--- config.mk ---
export PLATFORM = ihp-sg13g2
export DESIGN_NAME = alu_issue
export DESIGN_NICKNAME = d
export VERILOG_FILES = /design/src/rtl/alu_issue_pkg.sv /design/src/rtl/alu_issue_fn_decode.sv /design/src/rtl/alu_issue.sv
export SDC_FILE = /design/constraint.sdc
export NUM_CORES = 1
export LEC_CHECK = 0
export BUFFER_PORTS_ARGS = -buffer_cell sg13g2_buf_4
export CAP_MARGIN = 40
export CORE_MARGIN = 22
export CORE_UTILIZATION = 35
export CTS_CLUSTER_DIAMETER = 50
export DETAILED_ROUTE_END_ITERATION = 7
export PLACE_DENSITY = 0.63
export SLEW_MARGIN = 15
export SYNTH_ARGS = -nofsm -noshare
export SYNTH_HDL_FRONTEND = slang
export SYNTH_HIERARCHICAL = 1
export SYNTH_SLANG_ARGS = --single-unit
--- constraint.sdc ---
create_clock -name clk -period 1.8 [get_ports clk]
set_input_delay 0.36 -clock clk [delete_from_list [all_inputs] [get_ports clk]]
set_output_delay 0.36 -clock clk [all_outputs]
set_load 0.01 [all_outputs]
--- src/rtl/alu_issue_pkg.sv ---
// alu_issue_pkg: function, ALU op and branch-condition codes shared by the issue front end.
package alu_issue_pkg;
    localparam logic [3:0] FN_ADD  = 4'd0;
    localparam logic [3:0] FN_SUB  = 4'd1;
    localparam logic [3:0] FN_AND  = 4'd2;
    localparam logic [3:0] FN_OR   = 4'd3;
    localparam logic [3:0] FN_XOR  = 4'd4;
    localparam logic [3:0] FN_XNOR = 4'd5;
    localparam logic [3:0] FN_SLT  = 4'd6;
    localparam logic [3:0] FN_CMP  = 4'd7;

    localparam logic [3:0] ALUOP_ADD  = 4'd0;
    localparam logic [3:0] ALUOP_SUB  = 4'd1;
    localparam logic [3:0] ALUOP_AND  = 4'd2;
    localparam logic [3:0] ALUOP_OR   = 4'd3;
    localparam logic [3:0] ALUOP_XOR  = 4'd4;
    localparam logic [3:0] ALUOP_XNOR = 4'd5;
    localparam logic [3:0] ALUOP_SLT  = 4'd6;

    localparam logic [1:0] COND_NONE = 2'd0;
    localparam logic [1:0] COND_EQ   = 2'd1;
    localparam logic [1:0] COND_LT   = 2'd2;
    localparam logic [1:0] COND_GT   = 2'd3;
endpackage

--- src/rtl/alu_issue_fn_decode.sv ---
// alu_fn_decode: maps an ISA function code to the ALU op code plus compare/illegal markers.
module alu_fn_decode
    import alu_issue_pkg::*;
(
    input  logic [3:0] fn,
    output logic [3:0] op,
    output logic       is_cmp,
    output logic       illegal
);
    // fn 0-6 share their encoding with the ALU op codes
    assign illegal = fn[3];
    assign is_cmp  = fn == FN_CMP;
    assign op      = illegal ? ALUOP_ADD : is_cmp ? ALUOP_SUB : fn;
endmodule

--- src/rtl/alu_issue.sv ---
// alu_issue: two-stage issue/retire front end for the ALU with valid/ready on both sides.
// Define ALU_ISSUE_ERR_EN to flag illegal function codes on resp_err.
module alu_issue
    import alu_issue_pkg::*;
#(
    parameter int W     = 16,
    parameter int TAG_W = 3
) (
    input  logic             clk,
    input  logic             rst,
    input  logic             req_valid,
    output logic             req_ready,
    input  logic [3:0]       req_fn,
    input  logic [1:0]       req_cond,
    input  logic [W-1:0]     req_a,
    input  logic [W-1:0]     req_b,
    input  logic [TAG_W-1:0] req_tag,
    output logic [W-1:0]     alu_data1,
    output logic [W-1:0]     alu_data2,
    output logic [3:0]       alu_operation,
    input  logic [W-1:0]     alu_result,
    input  logic             alu_zero,
    input  logic             alu_lt,
    input  logic             alu_gt,
    output logic             resp_valid,
    input  logic             resp_ready,
    output logic [W-1:0]     resp_result,
    output logic [2:0]       resp_flags,
    output logic             resp_taken,
`ifdef ALU_ISSUE_ERR_EN
    output logic [TAG_W-1:0] resp_tag,
    output logic             resp_err
`else
    output logic [TAG_W-1:0] resp_tag
`endif
);
`ifdef ALU_ISSUE_ERR_EN
    localparam bit ERR_EN = 1'b1;
`else
    localparam bit ERR_EN = 1'b0;
`endif
    logic             s1_valid_q, s2_valid_q;
    logic [W-1:0]     a_q, b_q;
    logic [3:0]       op_q;
    logic             cmp_q, ill_q;
    logic [1:0]       cond_q;
    logic [TAG_W-1:0] tag1_q, tag2_q;
    logic [W-1:0]     res_q, res_d;
    logic [2:0]       flags_q, flags_d;
    logic             taken_q, taken_d;
    logic [3:0]       dec_op;
    logic             dec_cmp, dec_ill;
    logic             s2_free, adv, acc, bad;

    alu_fn_decode u_dec (.fn(req_fn), .op(dec_op), .is_cmp(dec_cmp), .illegal(dec_ill));

    assign s2_free       = !s2_valid_q || resp_ready;
    assign adv           = s1_valid_q && s2_free;
    assign req_ready     = !s1_valid_q || s2_free;
    assign acc           = req_valid && req_ready;
    assign alu_data1     = a_q;
    assign alu_data2     = b_q;
    assign alu_operation = s1_valid_q ? op_q : ALUOP_ADD;
    assign resp_valid    = s2_valid_q;
    assign resp_result   = res_q;
    assign resp_flags    = flags_q;
    assign resp_taken    = taken_q;
    assign resp_tag      = tag2_q;

    // illegal codes only squash the response when error reporting is built in
    always_comb begin
        bad     = ERR_EN && ill_q;
        res_d   = (cmp_q || bad) ? '0 : alu_result;
        flags_d = bad ? 3'b000 : {alu_gt, alu_lt, alu_zero};
        taken_d = !bad && (cond_q == COND_EQ ? alu_zero :
                           cond_q == COND_LT ? alu_lt :
                           cond_q == COND_GT ? alu_gt : 1'b0);
    end

    always_ff @(posedge clk or posedge rst) begin
        if (rst) begin
            s1_valid_q <= 1'b0;
            a_q        <= '0;
            b_q        <= '0;
            op_q       <= ALUOP_ADD;
            cmp_q      <= 1'b0;
            ill_q      <= 1'b0;
            cond_q     <= COND_NONE;
            tag1_q     <= '0;
        end else if (acc) begin
            s1_valid_q <= 1'b1;
            a_q        <= req_a;
            b_q        <= req_b;
            op_q       <= dec_op;
            cmp_q      <= dec_cmp;
            ill_q      <= dec_ill;
            cond_q     <= req_cond;
            tag1_q     <= req_tag;
        end else if (adv) begin
            s1_valid_q <= 1'b0;
        end
    end

    always_ff @(posedge clk or posedge rst) begin
        if (rst) begin
            s2_valid_q <= 1'b0;
            res_q      <= '0;
            flags_q    <= 3'b000;
            taken_q    <= 1'b0;
            tag2_q     <= '0;
        end else if (adv) begin
            s2_valid_q <= 1'b1;
            res_q      <= res_d;
            flags_q    <= flags_d;
            taken_q    <= taken_d;
            tag2_q     <= tag1_q;
        end else if (s2_free) begin
            s2_valid_q <= 1'b0;
        end
    end

`ifdef ALU_ISSUE_ERR_EN
    logic err_q;
    always_ff @(posedge clk or posedge rst) begin
        if (rst) err_q <= 1'b0;
        else if (adv) err_q <= bad;
    end
    assign resp_err = err_q;
`endif
endmodule

## Word-level counts from Yosys, hierarchy flattened

Index checks and enable logic that the tools add are counted.

- Equal/unequal tests: 4
- Shift-type cells: 0
- Bitwise logic cells: 0
- Multiplexer cells: 11
- Reduce and logical (&&, ||, !) cells: 8
- Add/subtract/negate cells: 0
- Divide/modulo/power cells: 0
- Magnitude comparators: 0
- Multiply operators: 0

Operators by type and width:

| cell | number |
|---|---|
| $mux W16 | 1 |
| $mux W4 | 2 |
| $mux W1 | 7 |
| $eq A2 B2 Y1 const B | 2 |
| $eq A4 B3 Y1 const B | 1 |
| $reduce_bool A2 Y1 | 2 |
| $mux W3 | 1 |
| $eq A2 B1 Y1 const B | 1 |
| $logic_and A1 B1 Y1 | 2 |
| $logic_not A1 Y1 | 2 |
| $logic_or A1 B1 Y1 | 2 |

- Word-level logic and storage cells: 35
- Bits in writable memories: 0
- Memories: 0
- Register bits: 67
- Input port bits: 64
- Bits in read-only memories: 0
- Output and inout bits: 61
- Latch bits: 0

## Depth between registers and ports, before layout

Gate-level depths: netlist of the first run.

- Depth after elaboration: 5
- Mapped depth: 5
- Depth with buffers taken out: 3

## Cells and area by module

The synthesis of the first run kept the hierarchy.

Modules (own cells, without submodules):

| module | cells each | area each (um^2) | sequential area each (um^2) | instances |
|---|---|---|---|---|
| alu_issue | 172 | 4904.3 | 3282.2 | 1 |
| alu_fn_decode | 10 | 81.6 | 0.0 | 1 |

## Worst setup path after synthesis of the first run

OpenSTA, ideal clock, no wires.

- Path kind: in2reg
- From: input port resp_ready
- To: register cmp_q
- Buffers on the path: 1
- Cell stages on the path: 4
- Setup slack: 0.702 ns
- Data required time: 1.678 ns
- Arrival time: 0.975 ns
- Cell sequence: nand3b_1 nand2_2 buf_8 mux2_1

- Word-level cells in the longest chain between the ends: 3

Ends and longest elaborated chain:

| item | RTL line | source |
|---|---|---|
| start: declaration | alu_issue.sv:26 | `input logic resp_ready,` |
| $logic_or A1 B1 Y1 | alu_issue.sv:57 | `assign s2_free = !s2_valid_q \|\| resp_ready;` |
| $logic_or A1 B1 Y1 | alu_issue.sv:59 | `assign req_ready = !s1_valid_q \|\| s2_free;` |
| $logic_and A1 B1 Y1 | alu_issue.sv:60 | `assign acc = req_valid && req_ready;` |
| end signal: assignment | alu_issue.sv:95 | `cmp_q <= dec_cmp;` |
| end: declaration | alu_issue.sv:45 | `logic cmp_q, ill_q;` |

Every way passes these cells.
A chain may end at the register's enable or synchronous reset.

## Final worst setup path of the first run

- From: register s1_valid_q
- To: output port req_ready

- Word-level cells in the longest chain between the ends: 2

Ends and longest elaborated chain:

| item | RTL line | source |
|---|---|---|
| start: declaration | alu_issue.sv:42 | `logic s1_valid_q, s2_valid_q;` |
| start signal: assignment | alu_issue.sv:82 | `s1_valid_q <= 1'b0;` |
| start signal: assignment | alu_issue.sv:91 | `s1_valid_q <= 1'b1;` |
| start signal: assignment | alu_issue.sv:100 | `s1_valid_q <= 1'b0;` |
| $logic_not A1 Y1 | alu_issue.sv:59 |  |
| $logic_or A1 B1 Y1 | alu_issue.sv:59 |  |
| end: declaration | alu_issue.sv:12 | `output logic req_ready,` |

Every way passes these cells.

==> metrics.md, run 1 <==
| Metric | Value |
|---|---|
| First-pass DRT Iterations | 2 |
| Longest Clk Path Bufs | 2 |
| Class of the worst hold path | in2reg |
| Final nets | 402 |
| Fin crit share | 67.8% |
| Crit-path max FO | 6 |
| Startpoint types | register |
| Net Count, Synth | 245 |
| Post-CTS Setup Repair Bufs | 0 |
| Post-Place Cells | 319 |
| WL final | 10.6 mm |
| FF-to-FF path depth | 5 |
| CP Cell Sequence | nand3b_1 > buf_4 |
| Combinational power share | 15.4% |
| Switching power | 0.719 mW |
| Net Sw Frac | 17.5% |
| Resize count post-CTS | 0 |
| Failing checks | fanout limit |
| Pins over their fanout limit | 1 |
| Gr usage total | 5.54% |
| Max Slew Vio Count | 0 |
| Final Skew | 3.77 ps |
| CTS tree | done |
| IO Port Bufs | 124 |
| Antenna Nets Post-Route | 0 |
| Gr ovfl total | 0 |
| Root Buffer Master | buf_4 |
| WHS Path Cells | 2 |
| Die Span X | 163 µm |
| Status | finished, violations left |
| Fmax | 0.819 GHz |
| Cell Int Power | 3.39 mW |
| CP Class | reg2out |
| Io pins | 125 |
| Synth warn | 4 |
| CP arrival | 860 ps |
| Clock Sink Count | 67 |
| Setup_tns | 0 ps |
| FP Rows | 31 |
| DP HPWL | 8.88 mm |
| Max-Cap Viols | 0 |
| Worst path slowest cell | dfrbpq_1 |
| Initial Utilization | 35.7% |
| Min Clock Period, post-route | 1220 ps |
| Clock-pin transition on the worst setup and hold timing paths | 30 ps |
| Mapped Area | 4980 µm² |
| Seq pwr share | 57.4% |
| Final Non-Filler Cells | 349 |
| Worst-skew pair later-pin latency | 330 ps |
| Vias in the first global route | 2,133 |
| Inserted Diodes | 0 |
| First-pass GRT wire length | 15.5 mm |
| Via count | 1,787 |
| Pin count of the biggest net entering global routing | 17 |
| Gp weighted congestion | 0.536 |
| RSZ-0062 raised after global routing | no |
| Crit-path max cell delay | 240 ps |
| Die ar. | 26,700 µm² |
| Final hold vios | 0 |
| Setup violators final | 0 |
| LEAKAGE | 482 nW |
| Req. time, crit path | 1440 ps |
| Post-synthesis cell count | 181 |
| Hold_buf cts | 0 |
| Actual slew at the worst max-slew pin | 232 ps |
| Detailed Route Iter0 Violations | 33 |
| Wire length per cell | 30.5 µm |
| Worst vdd ir | 0.00776 V |
| Mapped Avg Cell Area | 27.5 µm² |
| Cts bufs inserted | 17 |
| Well Taps | 0 |
| # fillers | 776 |
| DIE HEIGHT | 163 µm |
| CP endpoint kind | output port |
| Layout area overhead | 45.9% |
| # H-tree levels | 4 |
| Slew HR | 90.7% |
| DRC Markers | 0 |
| Clk pwr share | 27.2% |
| Pwr/cell area | 565 nW/µm² |
| Initial antenna violation count | 0 |
| Core area | 13,900 µm² |
| Share of layout cells above drive strength 1 | 43.0% |
| Drt via density | 5.12 |
## layout by cell type, fill, tap and decap left out
cell type	instances
nand2b_1	5
a22oi_1	1
nor2_1	1
nand2_2	1
buf_1	17
dfrbpq_1	67
mux2_2	2
a21oi_1	3
tielo	1
mux2_1	63
nand3b_1	1
buf_2	6
nor2b_1	19
nand2_1	2
buf_4	125
inv_1	14
buf_8	16
and2_1	5
## final timing paths
path	slack (ps)	start	to
setup / recovery	580	s1_valid_q	req_ready
hold / removal	200	req_valid	s1_valid_q
setup reg to reg	590	s1_valid_q	alu_data1[6]
hold reg to reg	290	resp_taken	resp_taken
max in group asynchronous	980	rst	resp_flags[1]
min in group asynchronous	350	rst	op_q[1]
## layout make-up
class	instances	area (µm²)	area share (%)
clock inverter	13	70.8	0.974
multi-input combinational	103	1530	21.1
tie	1	7.26	0.0999
timing repair buffer	147	1980	27.2
clock buffer	17	392	5.39
inverter	1	5.44	0.0749
sequential	67	3280	45.2
## state kept, by name, summed over array words and instances, names as in the netlist
signal and count:
resp_flags 3, resp_taken 1, cond_q 2, tag1_q 3
resp_tag 3, alu_data1 16, s1_valid_q 1, cmp_q 1
resp_result 16, op_q 4, alu_data2 16, resp_valid 1
## metal layers
metal | routed length (µm) | vias up | part of all wire [%] | track usage [%]
Metal1 | - | 1001 | - | -
Metal2 | 5700 | 786 | 54 | 13.4
Metal3 | 4930 | 0 | 46 | 9.22
Metal4 | 0 | 0 | 0 | 0
Metal5 | 0 | - | 0 | 0
## power groups by stage
stage                     clock [mW]  combinational [mW]  sequential [mW]
after floorplan                    0               0.239             2.40
after global placement             0               0.647             2.38
after detailed placement           0               0.651             2.38
after CTS                       1.14               0.651             2.36
after global routing            1.20               0.683             2.38
final                           1.12               0.634             2.36
## metrics by stage
step	power, mW	hold WS [ps]	utilization (%)	setup WS [ps]	cell area [µm²]
2_1_floorplan	2.64	287	-	61.2	4980
3_3_place_gp	3.03	310	48.8	425	6800
3_5_place_dp	3.03	283	48.8	393	6800
4_1_cts	4.16	184	52.1	552	7260
5_1_grt	4.26	182	52.1	508	7260
6_report	4.11	198	52.1	580	7260
## critical path: cells and delay by family (launching register included)
kind,cells,cell delay (ps)
AND/OR/NAND/NOR,1,170
buffers and inverters,1,120
flip-flops,1,240
No activity file was read; power rests on OpenSTA's default activity.
==> run 2: changes to the inputs <==
ABC_AREA = 1   (was default)
PLACE_DENSITY = 0.62   (was 0.63)
clock period = 1.1 ns   (was 1.8 ns; I/O delays follow)
==> metrics.md, run 2 <==
| Metric | Value |
|---|---|
| Worst r2r src | resp_valid |
| Cell Int Power | 5.72 mW (+69%) |
| Initial antenna violation count | 0 (unchanged) |
| Pins over their fanout limit | 1 (unchanged) |
| FF-to-FF path depth | 9 (+4) |
| DIE HEIGHT | 169 µm (+3.3%) |
| First-pass DRT Iterations | 4 (+2) |
| Commonest non-fill, non-tap cells in the layout | buf_4 (132), nand2_1 (94), dfrbpq_1 (65) |
| Well Taps | 0 (unchanged) |
| Net Sw Frac | 20.1% (+2.6 points) |
| Longest Clk Path Bufs | 2 (unchanged) |
| Gp weighted congestion | 0.591 (+10%) |
| WL final | 12.9 mm (+21%) |
| Worst-skew pair later-pin latency | 330 ps (about the same) |
| Final Util | 53.5% (+1.5 points) |
| CTS tree | done |
| # H-tree levels | 4 (unchanged) |
| CP arrival | 820 ps (-40 ps) |
| Mapped Area | 5450 µm² (+9.4%) |
| Clk pwr share | 25.5% (-1.7 points) |
| Seq pwr share | 56.3% (-1.1 points) |
| CP Capture Point | alu_operation[2] |
| Core area | 15,000 µm² (+7.8%) |
| Via count | 2,502 (+40%) |
| CP Class | reg2out |
| Most common cell after layout, fill and taps aside | buf_4 |
| Worst setup startpoint | s1_valid_q |
| CP endpoint kind | output port |
| Reg-to-reg slack, setup | 100 ps (-490 ps) |
| Crit-path max FO | 4 (-2) |
| IO Port Bufs | 124 (unchanged) |
| WL Metal4 | 55 µm (+55 µm) |
| Fmax | 0.965 GHz |
| Actual slew at the worst max-slew pin | 221 ps (-11.0 ps) |
| Inserted Diodes | 0 (unchanged) |
| Fin crit share | 94.2% |
| Final Skew | 6.12 ps (+2.35 ps) |
| Class of the worst hold path | in2reg |
| Initial Utilization | 36.2% (+0.52 points) |
| Synth warn | 4 (unchanged) |
| Clock-pin transition on the worst setup and hold timing paths | 30 ps (about the same) |
| Combinational power share | 18.2% (+2.8 points) |
| Setup violators final | 0 (unchanged) |
| Die ar. | 28,500 µm² (+6.8%) |
| Slew HR | 91.2% (+0.44 points) |
| Hold_buf cts | 0 (unchanged) |
| Min Clock Period, post-route | 1040 ps |
| DP HPWL | 10.7 mm (+20%) |
| Wire length per cell | 25.4 µm (-17%) |
| Detailed Route Iter0 Violations | 88 (+170%) |
| Max-Cap Viols | 0 (unchanged) |
| Final hold vios | 0 (unchanged) |
| Io pins | 125 (unchanged) |
| DR WL Metal3 | 6.36 mm (+29%) |
| Net Count, Synth | 381 (+56%) |
| Share of layout cells above drive strength 1 | 41.8% (-1.2 points) |
| Mapped Avg Cell Area | 17.2 µm² (-38%) |
| Root Buffer Master | buf_4 |
| Post-synthesis cell count | 317 (+75%) |
| Switching power | 1.44 mW (+100%) |
| Worst r2r dst | alu_data2[2] |
| DRC Markers | 0 (unchanged) |
| LEAKAGE | 496 nW (+3.0%) |
| First-pass GRT wire length | 19.6 mm (+26%) |
| Metal2 wire length | 6.44 mm (+13%) |
| Cts bufs inserted | 17 (unchanged) |
| Setup_tns | 0 ps (unchanged) |
| Pwr/cell area | 889 nW/µm² (+57%) |
| Gr ovfl total | 0 (unchanged) |
| Req. time, crit path | 880 ps (-560 ps) |
| Antenna Nets Post-Route | 0 (unchanged) |
| FP Rows | 32 (+3.2%) |
| RSZ-0062 raised after global routing | yes |
| Gr usage total | 6.35% (+0.81 points) |
| Clock Sink Count | 67 (unchanged) |
| Max Slew Vio Count | 0 (unchanged) |
| Total Power | 7.16 mW (+74%) |
| Status | finished, violations left |
| Startpoint types | register |
| Pin count of the biggest net entering global routing | 17 (unchanged) |
| Failing checks | fanout limit |
| Vias in the first global route | 2,822 (+32%) |
| Die Span X | 169 µm (+3.3%) |
| Layout area overhead | 47.9% |
| Final nets | 560 (+39%) |
| Worst vdd ir | 0.0253 V (+230%) |
| Drt via density | 4.93 (-3.6%) |
==> run 2: timing repair <==
| action | in CTS | in global routing |
|---|---|---|
| endpoints found under the setup margin | 1 | 36 |
| setup buffers | 4 | 3 |
| resized for setup | 2 | 12 |
| pin swaps | 1 | 1 |
==> run 2: worst min path at each step <==
stage	start	endpoint	slack (ps)	cells past startpoint
2_1_floorplan	op_q[0]	op_q[0]	270	2
3_5_place_dp	alu_data1[9]	alu_data1[9]	280	2
4_1_cts	req_b[3]	alu_data2[3]	40	3
5_1_grt	req_a[1]	alu_data1[1]	40	3
6_report	req_a[6]	alu_data1[6]	60	3
3_3_place_gp	tag1_q[0]	tag1_q[0]	280	2
==> run 2: metal layers <==
| layer | share of wire, % | up-vias | GRT usage, % |
|---|---|---|---|
| Metal5 | 0 | - | 0 |
| Metal4 | 0.43 | 0 | 0 |
| Metal2 | 50 | 1064 | 14.6 |
| Metal1 | - | 1425 | - |
| Metal3 | 49 | 13 | 11.1 |
==> run 2: power groups by stage <==
| stage | Combinational [mW] | Sequential [mW] | Clock, mW |
|---|---|---|---|
| final | 1.30 | 4.03 | 1.82 |
| after global routing | 1.45 | 4.08 | 1.95 |
| after CTS | 1.31 | 4.05 | 1.86 |
| after detailed placement | 1.30 | 4.07 | 0 |
| after global placement | 1.28 | 4.06 | 0 |
| after floorplan | 0.434 | 4.10 | 0 |
==> run 2: through the flow <==
step | cells | instance area, µm² | hold slack, ps | worst slack [ps]
floorplan | 317 | 5450 | 266 | 91.6
global placement | 470 | 7480 | 278 | 133
detailed placement | 470 | 7480 | 281 | 104
CTS | 504 | 7970 | 44.6 | 12.7
global route | 507 | 8050 | 36.1 | -20.7
finish | 507 | 8050 | 58.6 | 63.6
==> run 2: critical path, cell delays in order, from the launching register on <==
cell	delay [ps]
dfrbpq_2	200
buf_1	100
nand2_1	70
inv_1	40
buf_4	90
==> run 2: layout make-up <==
cell class | count | area, µm²
Inverter | 17 | 98.0
Clock inverter | 13 | 70.8
Sequential cell | 67 | 3290
Fill cell | 874 | 6990
Clock buffer | 17 | 392
Multi-Input combinational cell | 211 | 1820
Timing Repair Buffer | 181 | 2380
Tie cell | 1 | 7.26
